## config.mk

```make
export PLATFORM = ihp-sg13g2
export DESIGN_NAME = mem_arb
export DESIGN_NICKNAME = d
export VERILOG_FILES = /design/src/rtl/mem_arb.sv
export SDC_FILE = /design/constraint.sdc
export NUM_CORES = 1
export LEC_CHECK = 0
export ABC_CLOCK_PERIOD_IN_PS = 3600
export BUFFER_PORTS_ARGS = -buffer_cell sg13g2_buf_2
export CAP_MARGIN = 20
export CORE_ASPECT_RATIO = 1.2
export CORE_MARGIN = 24
export CORE_UTILIZATION = 50
export CTS_CLUSTER_DIAMETER = 100
export CTS_CLUSTER_SIZE = 8
export DETAILED_ROUTE_END_ITERATION = 8
export GPL_TIMING_DRIVEN = 0
export PLACE_DENSITY = 0.79
export SLEW_MARGIN = 20
export SYNTH_ARGS = -nofsm -noshare
export SYNTH_HDL_FRONTEND = slang
export SYNTH_SLANG_ARGS = --single-unit
```

## constraint.sdc

```tcl
create_clock -name i_clk -period 3.6 [get_ports i_clk]
set_clock_uncertainty 0.2 [all_clocks]
set_input_delay 0.18 -clock i_clk [delete_from_list [all_inputs] [get_ports i_clk]]
set_output_delay 0.18 -clock i_clk [all_outputs]
set_load 0.1 [all_outputs]
```

## src/rtl/mem_arb.sv

```systemverilog
// rtl/mem_arb.sv - single-RAM arbiter/sequencer between instruction fetch and load/store
module mem_arb #(
    parameter int AW         = 32,
    parameter int DW         = 32,
    parameter int RAM_LAT    = 1,
    parameter int STARVE_MAX = 3
) (
    input  logic          i_clk,
    input  logic          i_rst,

    // instruction-fetch requester
    input  logic          i_f_req,
    input  logic [AW-1:0] i_f_addr,
    output logic          o_f_ack,
    output logic [DW-1:0] o_f_data,

    // load/store requester
    input  logic          i_d_req,
    input  logic          i_d_we,
    input  logic [AW-1:0] i_d_addr,
    input  logic [DW-1:0] i_d_wdata,
    output logic          o_d_ack,
    output logic [DW-1:0] o_d_rdata,

    // shared RAM port
    output logic [1:0]    o_ram_do,
    output logic [AW-1:0] o_ram_addr,
    output logic [DW-1:0] o_ram_val,
    input  logic [DW-1:0] i_ram_val,

    output logic          o_busy
);

    localparam logic [1:0] RAM_NONE  = 2'b00;
    localparam logic [1:0] RAM_READ  = 2'b01;
    localparam logic [1:0] RAM_WRITE = 2'b10;

    // counters sized for the legal parameter ranges (latency 1..4, starve 1..15)
    localparam logic [2:0] LAT_C    = 3'(RAM_LAT);
    localparam logic [3:0] STARVE_C = 4'(STARVE_MAX);

    typedef enum logic [1:0] {
        S_IDLE,
        S_ISSUE,
        S_WAIT,
        S_ACK
    } state_t;

    state_t        state_q, state_d;
    logic          owner_q, owner_d;      // 1 = data port owns the transaction
    logic          we_q, we_d;            // latched store flag
    logic [3:0]    starve_q, starve_d;    // consecutive data grants while fetch waits
    logic [2:0]    wait_q, wait_d;        // remaining RAM read latency cycles
    logic [1:0]    ram_do_q, ram_do_d;
    logic [AW-1:0] ram_addr_q, ram_addr_d;
    logic [DW-1:0] ram_val_q, ram_val_d;
    logic          f_ack_q, f_ack_d;
    logic          d_ack_q, d_ack_d;
    logic [DW-1:0] f_data_q, f_data_d;
    logic [DW-1:0] d_rdata_q, d_rdata_d;
    logic          busy_q, busy_d;

    logic          grant_d;               // arbitration result in IDLE: 1 = data

    // state and output registers; reset drops any in-flight transaction
    always_ff @(posedge i_clk or posedge i_rst) begin
        if (i_rst) begin
            state_q    <= S_IDLE;
            owner_q    <= 1'b0;
            we_q       <= 1'b0;
            starve_q   <= '0;
            wait_q     <= '0;
            ram_do_q   <= RAM_NONE;
            ram_addr_q <= '0;
            ram_val_q  <= '0;
            f_ack_q    <= 1'b0;
            d_ack_q    <= 1'b0;
            f_data_q   <= '0;
            d_rdata_q  <= '0;
            busy_q     <= 1'b0;
        end else begin
            state_q    <= state_d;
            owner_q    <= owner_d;
            we_q       <= we_d;
            starve_q   <= starve_d;
            wait_q     <= wait_d;
            ram_do_q   <= ram_do_d;
            ram_addr_q <= ram_addr_d;
            ram_val_q  <= ram_val_d;
            f_ack_q    <= f_ack_d;
            d_ack_q    <= d_ack_d;
            f_data_q   <= f_data_d;
            d_rdata_q  <= d_rdata_d;
            busy_q     <= busy_d;
        end
    end

    // arbitration: data wins unless fetch has been passed over STARVE_MAX times in a row
    always_comb begin
        grant_d = 1'b0;
        if (i_d_req && !i_f_req) begin
            grant_d = 1'b1;
        end else if (i_d_req && i_f_req && (starve_q < STARVE_C)) begin
            grant_d = 1'b1;
        end
    end

    // next-state logic; every output is computed one cycle ahead so it leaves a flop
    always_comb begin
        state_d    = state_q;
        owner_d    = owner_q;
        we_d       = we_q;
        starve_d   = starve_q;
        wait_d     = wait_q;
        ram_do_d   = RAM_NONE;
        ram_addr_d = ram_addr_q;
        ram_val_d  = ram_val_q;
        f_ack_d    = 1'b0;
        d_ack_d    = 1'b0;
        f_data_d   = f_data_q;
        d_rdata_d  = d_rdata_q;

        case (state_q)
            S_IDLE: begin
                if (i_f_req || i_d_req) begin
                    owner_d = grant_d;
                    we_d    = grant_d && i_d_we;
                    // only a data grant that bypassed a waiting fetch counts toward starvation
                    if (grant_d && i_f_req) begin
                        starve_d = starve_q + 4'd1;
                    end else begin
                        starve_d = '0;
                    end
                    // command registers go live during ISSUE
                    ram_do_d   = (grant_d && i_d_we) ? RAM_WRITE : RAM_READ;
                    ram_addr_d = grant_d ? i_d_addr : i_f_addr;
                    ram_val_d  = (grant_d && i_d_we) ? i_d_wdata : '0;
                    state_d    = S_ISSUE;
                end
            end

            S_ISSUE: begin
                if (we_q) begin
                    // stores complete without waiting on the RAM
                    d_ack_d = owner_q;
                    f_ack_d = !owner_q;
                    state_d = S_ACK;
                end else begin
                    wait_d  = LAT_C;
                    state_d = S_WAIT;
                end
            end

            S_WAIT: begin
                wait_d = wait_q - 3'd1;
                // the counter reads 1 exactly in the cycle the RAM presents read data
                if (wait_q == 3'd1) begin
                    if (owner_q) begin
                        d_rdata_d = i_ram_val;
                    end else begin
                        f_data_d = i_ram_val;
                    end
                    d_ack_d = owner_q;
                    f_ack_d = !owner_q;
                    state_d = S_ACK;
                end
            end

            S_ACK: begin
                // requests are not sampled here so a held req cannot be served twice
                state_d = S_IDLE;
            end

            default: begin
                state_d = S_IDLE;
            end
        endcase

        busy_d = (state_d != S_IDLE);
    end

    assign o_f_ack    = f_ack_q;
    assign o_f_data   = f_data_q;
    assign o_d_ack    = d_ack_q;
    assign o_d_rdata  = d_rdata_q;
    assign o_ram_do   = ram_do_q;
    assign o_ram_addr = ram_addr_q;
    assign o_ram_val  = ram_val_q;
    assign o_busy     = busy_q;

endmodule

```

==> metrics.txt, run 1 <==
Buffers on Ports=263; Synth cell types=30; Critical-path top delay cell=dlygate4sd3_1; Yosys reg bits=142; failing checks=max-fanout violations; Setup WS pre-CTS=1.62 ns; Syn Area/Cell=20.5 um2; Placed Cells=about 910; Worst-Skew Late Latency=approximately 0.36 ns; H-tree Lvls=5; total iterations of the first detailed-routing run=5; crit path kind=flip-flop to flip-flop; required time of the critical path=between 3 and 4 ns; Total Power=around 9.9 mW; Tot GR Track Use=12.5%; PD cells=approximately 540 nW/um2; CP bufs+invs=8; status=finished with violations; first-pass GRT wire length=roughly 57000 um; worst r2r dst=o_ram_addr[0]$_DFFE_PP0P_; initial antenna violation count=0; peak supply drop=21700 uV; CP Capture Type=flip-flop; post-route core utilization=81.1%; r2r worst-path depth=11; Top-Level Pins=266; total number of yosys warnings=1; multiplexer share of the synthesized area=10.0%; DP Area=approximately 15000 um2; Tmin final=2.21 ns; Die W=188 um; Hold WS=roughly 0.0084 ns; Final Slew Violations=0; instance count on the critical path=11; CP Capture Point=o_ram_addr[0]$_DFFE_PP0P_; critical path launch point=state_q[1]$_DFF_PP0_; max-fanout violation count=1; Die H=215 um; PnR worst setup slack=1.39 ns; share of cells above drive strength 1=a little under a third; largest family of logic cells by synthesized area=compound AO/OA/AOI/OAI gates; pin count of the biggest net entering global routing=17; leakage=between 400 and 500 nW; CTS tree=built; Initial Util=51.7%; Metal4 Wirelength=3350 um; r2r setup slk=1.39 ns; final setup vio count=0; final period utilization=61.5%; DR vias=7014; tap cells=0; DR iter-0 viols=640; number of diodes=0; Crit path arrival time=roughly 2.3 ns; Std-Cell Rows=43; Mapped Nets=704; die area=40400 um2; Setup Total Neg Slack=0 ns; vias in the first global route=between 7000 and 8000; HP Class=input port to flip-flop; Routed wire per std cell=35.4 um; Layout area overhead=57.1%; max_slew headroom=between 80% and 90%; post-synthesis sequential area ratio=59.5%; core region area=22600 um2; RR Startpoint=state_q[1]$_DFF_PP0_; gr ovfl total=0; Metal2 WL=20400 um; crit path max fanout=8; RSZ-0062 raised after global routing=no; Hold Vio Cnt, Final=0; CTS Root Buffer Type=buf_8; Max Clk Rate=0.452 GHz; post-route ant nets=0; clock tree buffer depth=3; Main synth FF type=dfrbpq_1; routability cong.=0.597; Final Non-Filler Cells=1103; Post-Syn Area=11700 um2; crit-path leading delay family=buffers and inverters; crit-path max cell delay=0.41 ns; CP cell instances=buf_16 > buf_1 > nor2_1 > buf_1 > nand2_1 > buf_2 > buf_1 > buf_2 > buf_1 > a22oi_1 > dlygate4sd3_1; Slew @ Worst Pin=0.453 ns; register clock-pin slew on the reported worst setup and hold paths=0.03 ns; xor-xnor portion of the synthesized cell area=0.248%; Num Clock Sinks=142; Post-Route WL=39100 um; cell count after synthesis=571; Inserted Clock Buffers=49; startpoint class of the critical path=flip-flop; final net count=between 1000 and 1500; HPWL after DPL=26000 um; vias per cell=6.36; Top cell by count, worst path=buf_1; compound-cell area share of the yosys netlist=15.7%; Finished Cell Area=18400 um2; Metal3 WL post-DR=15300 um; DR DRC count=0; final-layout fill cell count=757; post-synthesis simple-gate area fraction=7.47%; maximum capacitance violations=0
registers in the layout (all words and copies together), names as in the netlist:
| name | flops |
|---|---|
| we_q | 1 |
| o_d_rdata | 32 |
| o_ram_do | 2 |
| o_d_ack | 1 |
| o_busy | 1 |
| owner_q | 1 |
| o_ram_val | 32 |
| o_f_ack | 1 |
| wait_q | 3 |
| state_q | 2 |
| starve_q | 2 |
| o_ram_addr | 32 |
| o_f_data | 32 |
cell families (layout without fill, tap and decap cells):
group / Yosys count / after routing
flops: 142 / 142
simple gates: 92 / 92
buf+inv: 97 / 629
mux: 64 / 64
compound gates: 174 / 174
xor+xnor: 2 / 2
worst register-to-register path, delay by kind of cell, from the launching register on:
family / cells / stage delay [ns]
flops: 1 / 0.21
buf+inv: 8 / 1.41
compound gates: 1 / 0.11
simple gates: 2 / 0.15
repair_timing:
| action | 4_1_cts | 5_1_grt |
|---|---|---|
| hold buffers | 133 | 0 |
| setup endpoints to repair | 0 | 0 |
| resized for setup | 0 | 0 |
| endpoints found under the hold margin | 130 | 0 |
| setup buffers | 0 | 0 |
placed cells by master, fill, tap and decap left out, types with 2 or more instances in the layout:
master | netlist | layout
a21o_1 | 3 | 3
a21oi_1 | 3 | 3
a221oi_1 | 34 | 34
a22oi_1 | 32 | 32
and2_1 | 32 | 32
buf_1 | 43 | 116
buf_16 | 2 | 18
buf_2 | 9 | 272
buf_8 | 6 | 39
dfrbpq_1 | 142 | 142
dlygate4sd3_1 | 0 | 133
inv_1 | 37 | 51
mux2_1 | 60 | 60
mux2_2 | 4 | 4
nand2b_1 | 3 | 3
nand3_1 | 36 | 36
nand3b_1 | 2 | 2
nor2_1 | 6 | 6
nor2b_1 | 3 | 3
nor4_2 | 2 | 2
o21ai_1 | 102 | 102
cells in the mapped netlist, drive strengths merged (3+ instances only):
cell / instances / area share (%)
mux2: 64 / 10
o21ai: 102 / 7.9
nor4: 3 / 0.47
and2: 32 / 2.5
nand3: 36 / 2.8
nor2b: 3 / 0.23
inv: 37 / 1.7
dfrbpq: 142 / 60
a21o: 3 / 0.33
buf: 60 / 5.4
nor2: 6 / 0.37
a21oi: 3 / 0.23
nand2b: 4 / 0.36
a22oi: 32 / 3.0
a221oi: 34 / 4.2
cell type report:
class	count	area, um2	area share, %
buffer	60	626	3.41
clock buffer	49	1500	8.19
sequential	142	6960	37.9
timing repair buffer	469	5090	27.7
multi-input combinational	332	3900	21.3
clock inverter	14	76.2	0.415
inverter	37	201	1.10
worst min path at each step:
stage / depth (start not counted) / endpoint / slack (ns) / start
global route: 4 / o_ram_do[0]$_DFF_PP0_ / 0.03 / i_d_we
detailed placement: 2 / o_ram_val[28]$_DFFE_PP0P_ / 0.08 / o_ram_val[28]$_DFFE_PP0P_
CTS: 4 / o_ram_do[0]$_DFF_PP0_ / 0.006 / i_d_we
floorplan: 1 / o_f_ack$_DFF_PP0_ / 0.06 / owner_q$_DFFE_PP0P_
finish: 4 / o_ram_do[0]$_DFF_PP0_ / 0.008 / i_d_we
global placement: 2 / o_ram_val[23]$_DFFE_PP0P_ / 0.08 / o_ram_val[23]$_DFFE_PP0P_
metal layers:
| layer | GRT usage (%) | vias up | share of wire, % |
|---|---|---|---|
| Metal5 | 0 | - | 0.084 |
| Metal4 | 1.63 | 6 | 8.6 |
| Metal3 | 17.1 | 412 | 39 |
| Metal2 | 33.5 | 3370 | 52 |
| Metal1 | - | 3226 | - |
power by group:
part / switching [mW] / internal [mW] / total (mW)
Combinational: 3.27 / 1.28 / 4.54
Sequential: 0.290 / 3.15 / 3.44
Clock: 0.601 / 1.33 / 1.93
No activity file was read; power rests on OpenSTA's default activity.
==> run 2, diff against run 1 <==
Settings changed: ABC_CLOCK_PERIOD_IN_PS 3600 to 2140.
Clock period 3.6 ns to 2.14 ns, I/O delays scaled along.
==> run 2 against run 1 <==
Sequential power grew 69%. The flow still finishes with violations (max-fanout violations). Fmax up 8.6%. Core utilization up 0.57 points. Clock power grew 67%. First-iteration DRC count up 34%. Critical endpoint is now o_ram_addr[21]$_DFFE_PP0P_. Register-to-register slack worse by 1.3 ns. Worst hold slack better by 0.086 ns. Wire length grew 5.9%. Global-route usage up 0.99 points. Die area is the same. Via count rose by 4.9%. Sequential cell count unchanged.
==> metrics.txt, run 2 (same netlist as run 1, synthesis figures left out) <==
most common cell after layout, fill and taps aside=buf_2; Die W=188 um (unchanged); Post-Route WL=41400 um (+5.9%); Slew @ Worst Pin=0.453 ns (+0.000862 ns); tap cells=0 (unchanged); final period utilization=95.2% (+34 points); HPWL after DPL=25800 um (-1.0%); Layout area overhead=58.2%; final-layout fill cell count=673 (-11%); number of diodes=0 (unchanged); Num Clock Sinks=142 (unchanged); Tot GR Track Use=13.5% (+0.99 points); PD cells=899 nW/um2 (+66%); WHS Endpoint=o_ram_addr[1]$_DFFE_PP0P_; DR vias=7355 (+4.9%); DP Area=14600 um2 (about the same); first-pass GRT wire length=60300 um (+6.3%); Metal4 Wirelength=3620 um (+8.3%); CTS tree=built; H-tree Lvls=5 (unchanged); Metal2 WL=20500 um (+0.67%); DR DRC count=0 (unchanged); Final Non-Filler Cells=1111 (+0.73%); CP Capture Type=flip-flop; CP cell instances=buf_16 > buf_1 > or2_2 > buf_1 > buf_1 > buf_1 > a221oi_1 > a22oi_1 > dlygate4sd3_1; DR iter-0 viols=858 (+34%); Placed Cells=908 (+0.11%); r2r worst-path depth=9 (-2); clock tree buffer depth=3 (unchanged); register clock-pin slew on the reported worst setup and hold paths=0.03 ns (about the same); Critical-path top delay cell=dlygate4sd3_1; pin count of the biggest net entering global routing=17 (unchanged); post-route core utilization=81.7% (+0.57 points); Crit path arrival time=2.08 ns (-0.17 ns); Finished Cell Area=18500 um2 (+0.70%); peak supply drop=8890 uV (-59%); initial antenna violation count=0 (unchanged); Tmin final=2.04 ns (-0.176 ns); most frequent cells in the layout=buf_2 (275), dfrbpq_1 (142), dlygate4sd3_1 (140), buf_1 (114), o21ai_1 (102); Max Clk Rate=0.491 GHz (+8.6%); hold path depth=2 (-2); vias in the first global route=7334 (+3.2%); crit path kind=flip-flop to flip-flop; failing checks=max-fanout violations; logic gate share of total power=45.6% (-0.2 points); required time of the critical path=2.18 ns (-1.46 ns); clock network fraction of total power=19.4% (about the same); max_slew headroom=81.9% (about the same); Reg power frac=35.0% (+0.3 points); Int Power=9.59 mW (+67%); max-fanout violation count=1 (unchanged); net switching power=7.03 mW (+69%); die area=40400 um2 (unchanged); Inserted Clock Buffers=49 (unchanged); core region area=22600 um2 (unchanged); Die H=215 um (unchanged); Top-Level Pins=266 (unchanged); crit-path max cell delay=0.40 ns (about the same); RSZ-0062 raised after global routing=no; worst r2r dst=o_ram_addr[21]$_DFFE_PP0P_; startpoint class of the critical path=flip-flop; Net Sw Frac=42.3% (+0.37 points); share of cells above drive strength 1=30.8% (+0.14 points); vias per cell=6.62 (+4.1%); post-route ant nets=0 (unchanged); RR Startpoint=state_q[1]$_DFF_PP0_; CTS Root Buffer Type=buf_8; routability cong.=0.595 (-0.28%); Final Slew Violations=0 (unchanged); Top cell by count, worst path=buf_1; leakage=486 nW (+2.6%); total iterations of the first detailed-routing run=5 (unchanged); final net count=1232 (+0.65%); HP Class=flip-flop to flip-flop; gr ovfl total=0 (unchanged); final setup vio count=0 (unchanged); Hold Vio Cnt, Final=0 (unchanged); Metal3 WL post-DR=17200 um (+12%); Initial Util=51.7% (unchanged); maximum capacitance violations=0 (unchanged); Worst-Skew Late Latency=0.36 ns (about the same); r2r setup slk=0.10 ns (-1.28 ns); hold wc startpoint=o_ram_addr[1]$_DFFE_PP0P_; Std-Cell Rows=43 (unchanged); Buffers on Ports=263 (unchanged); crit path max fanout=8 (unchanged); status=finished with violations; Routed wire per std cell=37.3 um (+5.2%)
## run 2: how the worst max path moves through the flow
stage | from | end | slack (ns) | cells past startpoint
after floorplan | i_rst | o_busy$_DFF_PP0_ | 0.39 | 1
after global placement | i_rst | o_f_data[3]$_DFFE_PP0P_ | -0.08 | 2
after detailed placement | state_q[1]$_DFF_PP0_ | o_f_data[6]$_DFFE_PP0P_ | 0.13 | 7
after CTS | state_q[1]$_DFF_PP0_ | o_ram_addr[13]$_DFFE_PP0P_ | 0.08 | 10
after global routing | state_q[1]$_DFF_PP0_ | o_d_rdata[15]$_DFFE_PP0P_ | 0.03 | 7
final | state_q[1]$_DFF_PP0_ | o_ram_addr[21]$_DFFE_PP0P_ | 0.10 | 9
## run 2: area by class of cell
type	count	area, um2	area share (%)
plain buffers	60	628	3.40
clock buffers	49	1500	8.14
clock inverters	14	76.2	0.412
inverters	37	203	1.10
multi-input cells	332	3900	21.1
flip-flops and latches	142	6960	37.6
repair buffers	477	5210	28.2
## run 2: critical path: cells and delay by family (launching register included)
family | cells | cell delay, ns
compound gates | 2 | 0.22
buf+inv | 6 | 1.17
flops | 1 | 0.21
simple gates | 1 | 0.12
## run 2: through the flow
step / TNS [ns] / hold WS [ns] / worst slack (ns) / power [mW]
3_3_place_gp: -7.09 / 0.0790 / -0.0831 / 12.4
4_1_cts: 0 / 0.0684 / 0.0782 / 16.4
6_report: 0 / 0.0947 / 0.103 / 16.6
5_1_grt: 0 / 0.0820 / 0.0290 / 17.1
3_5_place_dp: 0 / 0.0818 / 0.132 / 12.7
2_1_floorplan: 0 / 0.0153 / 0.388 / 11.0
## run 2: power by group through the flow
stage / logic, mW / clock network, mW / registers [mW]
after global routing: 7.84 / 3.35 / 5.89
after floorplan: 1.45 / 0 / 9.58
after CTS: 7.41 / 3.21 / 5.75
final: 7.58 / 3.22 / 5.81
after global placement: 6.72 / 0 / 5.72
after detailed placement: 6.92 / 0 / 5.75
## run 2: layer usage
layer	up-vias	GRT usage, %	part of all wire, %
Metal1	3250	-	-
Metal2	3557	35.5	50
Metal3	536	19.3	42
Metal4	12	1.33	8.8
Metal5	-	0	0.12
## run 2: timing repair
item                       4_1_cts  5_1_grt
gates resized for setup          0        3
hold endpoints to repair       134        0
setup endpoints to repair        0        5
hold buffers                   140        0
setup buffers                    0        0
==> run 3, diff against run 2 <==
--- a/config.mk
+++ b/config.mk
@@ -17,3 +17,3 @@
 export GPL_TIMING_DRIVEN = 0
-export PLACE_DENSITY = 0.79
+export PLACE_DENSITY = 0.82
 export SLEW_MARGIN = 20
--- a/constraint.sdc
+++ b/constraint.sdc
@@ -4,2 +4,2 @@
 set_output_delay 0.107 -clock i_clk [all_outputs]
-set_load 0.1 [all_outputs]
+set_load 0.02 [all_outputs]
==> run 3 against run 2 <==
The run still ends with max-fanout violations unresolved. Sequential cell count stayed put. Worst setup slack better by 0.026 ns. Clock-buffer cell count is the same. Via count fell by 6.8%. Fmax increased by 1.3%. Cell count about the same. Final area is essentially flat. Critical endpoint is now o_ram_addr[4]$_DFFE_PP0P_. Largest cell class unchanged. Largest power group is now registers.
==> metrics.txt, run 3 (same netlist as run 1, synthesis figures left out) <==
status=finished with violations; failing checks=max-fanout violations; total iterations of the first detailed-routing run=4 (-1); Die W=188 um (unchanged); PD cells=722 nW/um2 (-20%); tap cells=0 (unchanged); Std-Cell Rows=43 (unchanged); Finished Cell Area=18500 um2 (about the same); Setup WS pre-CTS=0.179 ns (+0.0468 ns); Buffers on Ports=263 (unchanged); Hold Vio Cnt, Final=0 (unchanged); Inserted Clock Buffers=49 (unchanged); Tmin final=2.01 ns (-0.0265 ns); share of cells above drive strength 1=30.7% (-0.062 points); pin count of the biggest net entering global routing=17 (unchanged); most frequent cells in the layout=buf_2 (274), dfrbpq_1 (142), dlygate4sd3_1 (139), buf_1 (115), o21ai_1 (102); max-fanout violation count=1 (unchanged); initial antenna violation count=0 (unchanged); final setup vio count=0 (unchanged); Initial Util=51.7% (unchanged); Metal3 WL post-DR=16400 um (-4.7%); Top-Level Pins=266 (unchanged); hold path depth=4 (+2); Post-CTS Repair Setup Buffers=0 (unchanged); final period utilization=93.9% (-1.2 points); Metal2 WL=19400 um (-5.6%); DP Area=14600 um2 (unchanged); core region area=22600 um2 (unchanged); Post-Route WL=38200 um (-7.6%); final-layout fill cell count=730 (+8.5%); required time of the critical path=2.18 ns (about the same); vias per cell=6.18 (-6.7%); Total Power=13.3 mW (-20%); post-route ant nets=0 (unchanged); crit path max fanout=8 (unchanged); gr ovfl total=0 (unchanged); HPWL after DPL=25400 um (-1.4%); clock tree buffer depth=3 (unchanged); first-pass GRT wire length=55600 um (-7.9%); H-tree Lvls=5 (unchanged); maximum capacitance violations=0 (unchanged); Slew @ Worst Pin=0.455 ns (+0.00204 ns); startpoint class of the critical path=flip-flop; Num Clock Sinks=142 (unchanged); Final Non-Filler Cells=1110 (-0.090%); Crit path arrival time=2.05 ns (-0.03 ns); DR vias=6858 (-6.8%); Final Slew Violations=0 (unchanged); DR iter-0 viols=498 (-42%); Die H=215 um (unchanged); Worst-Skew Late Latency=0.37 ns (about the same); CTS tree=built; Tot GR Track Use=12.3% (-1.2 points); DR DRC count=0 (unchanged); max_slew headroom=81.8% (about the same); leakage=475 nW (-2.2%); register clock-pin slew on the reported worst setup and hold paths=0.03 ns (about the same); Routed wire per std cell=34.4 um (-7.5%); peak supply drop=7140 uV (-20%); Setup Total Neg Slack=0 ns (unchanged); crit path kind=flip-flop to flip-flop; vias in the first global route=7007 (-4.5%); routability cong.=0.611 (+2.7%); Placed Cells=908 (unchanged); PnR worst setup slack=0.130 ns (+0.0265 ns); r2r worst-path depth=10 (+1); CP Capture Type=flip-flop; Max Clk Rate=0.497 GHz (+1.3%); most common cell after layout, fill and taps aside=buf_2; CTS Root Buffer Type=buf_8; die area=40400 um2 (unchanged); Metal4 Wirelength=2480 um (-32%); number of diodes=0 (unchanged); Layout area overhead=58.0% (about the same); final net count=1231 (-0.081%); HP Class=input port to flip-flop
==> run 3: per-layer routing <==
layer | vias to the layer above | part of all wire [%] | track usage, %
Metal1 | 3255 | - | -
Metal3 | 338 | 43 | 18.3
Metal4 | 0 | 6.5 | 1.12
Metal2 | 3265 | 51 | 31.7
Metal5 | - | 0 | 0
==> run 3: final timing paths <==
check	start	to	slack, ns
setup / recovery	state_q[1]$_DFF_PP0_	o_ram_addr[4]$_DFFE_PP0P_	0.13
hold / removal	i_d_wdata[19]	o_ram_val[19]$_DFFE_PP0P_	0.08
setup reg to reg	state_q[1]$_DFF_PP0_	o_ram_addr[4]$_DFFE_PP0P_	0.13
hold reg to reg	o_ram_val[9]$_DFFE_PP0P_	o_ram_val[9]$_DFFE_PP0P_	0.09
max in group asynchronous	i_rst	o_d_rdata[15]$_DFFE_PP0P_	1.04
min in group asynchronous	i_rst	o_ram_addr[13]$_DFFE_PP0P_	0.09
==> run 3: critical path, stage by stage (launching register included) <==
cell           delay [ns]
dfrbpq_1             0.20
buf_16               0.08
buf_1                0.14
nor2_1               0.09
buf_2                0.14
nand2_1              0.11
buf_2                0.12
buf_1                0.16
buf_2                0.13
a22oi_1              0.11
dlygate4sd3_1        0.39
==> run 3: what timing repair did <==
item | in CTS | in global routing
resized for setup | 0 | 2
hold endpoints to repair | 133 | 0
hold buffers | 139 | 0
endpoints found under the setup margin | 0 | 8
==> run 3: per-stage QoR <==
step	hold slack (ns)	utilization [%]
after floorplan	0.0153	-
after global placement	0.0790	62.2
after detailed placement	0.0827	64.6
after CTS	0.0707	81.6
after global routing	0.0621	81.6
final	0.0841	81.6
==> run 3: power by group <==
group | internal, mW | total (mW) | switching (mW)
logic | 2.11 | 4.33 | 2.21
clock network | 2.23 | 3.24 | 1.00
registers | 5.31 | 5.77 | 0.468
==> run 3: final cells by class <==
cell class | instances | area (um2) | area share (%)
Sequential cell | 142 | 6960 | 37.7
Timing Repair Buffer | 476 | 5190 | 28.1
Multi-Input combinational cell | 332 | 3900 | 21.1
Clock buffer | 49 | 1500 | 8.15
Buffer | 60 | 628 | 3.40
Inverter | 37 | 203 | 1.10
Clock inverter | 14 | 76.2 | 0.413
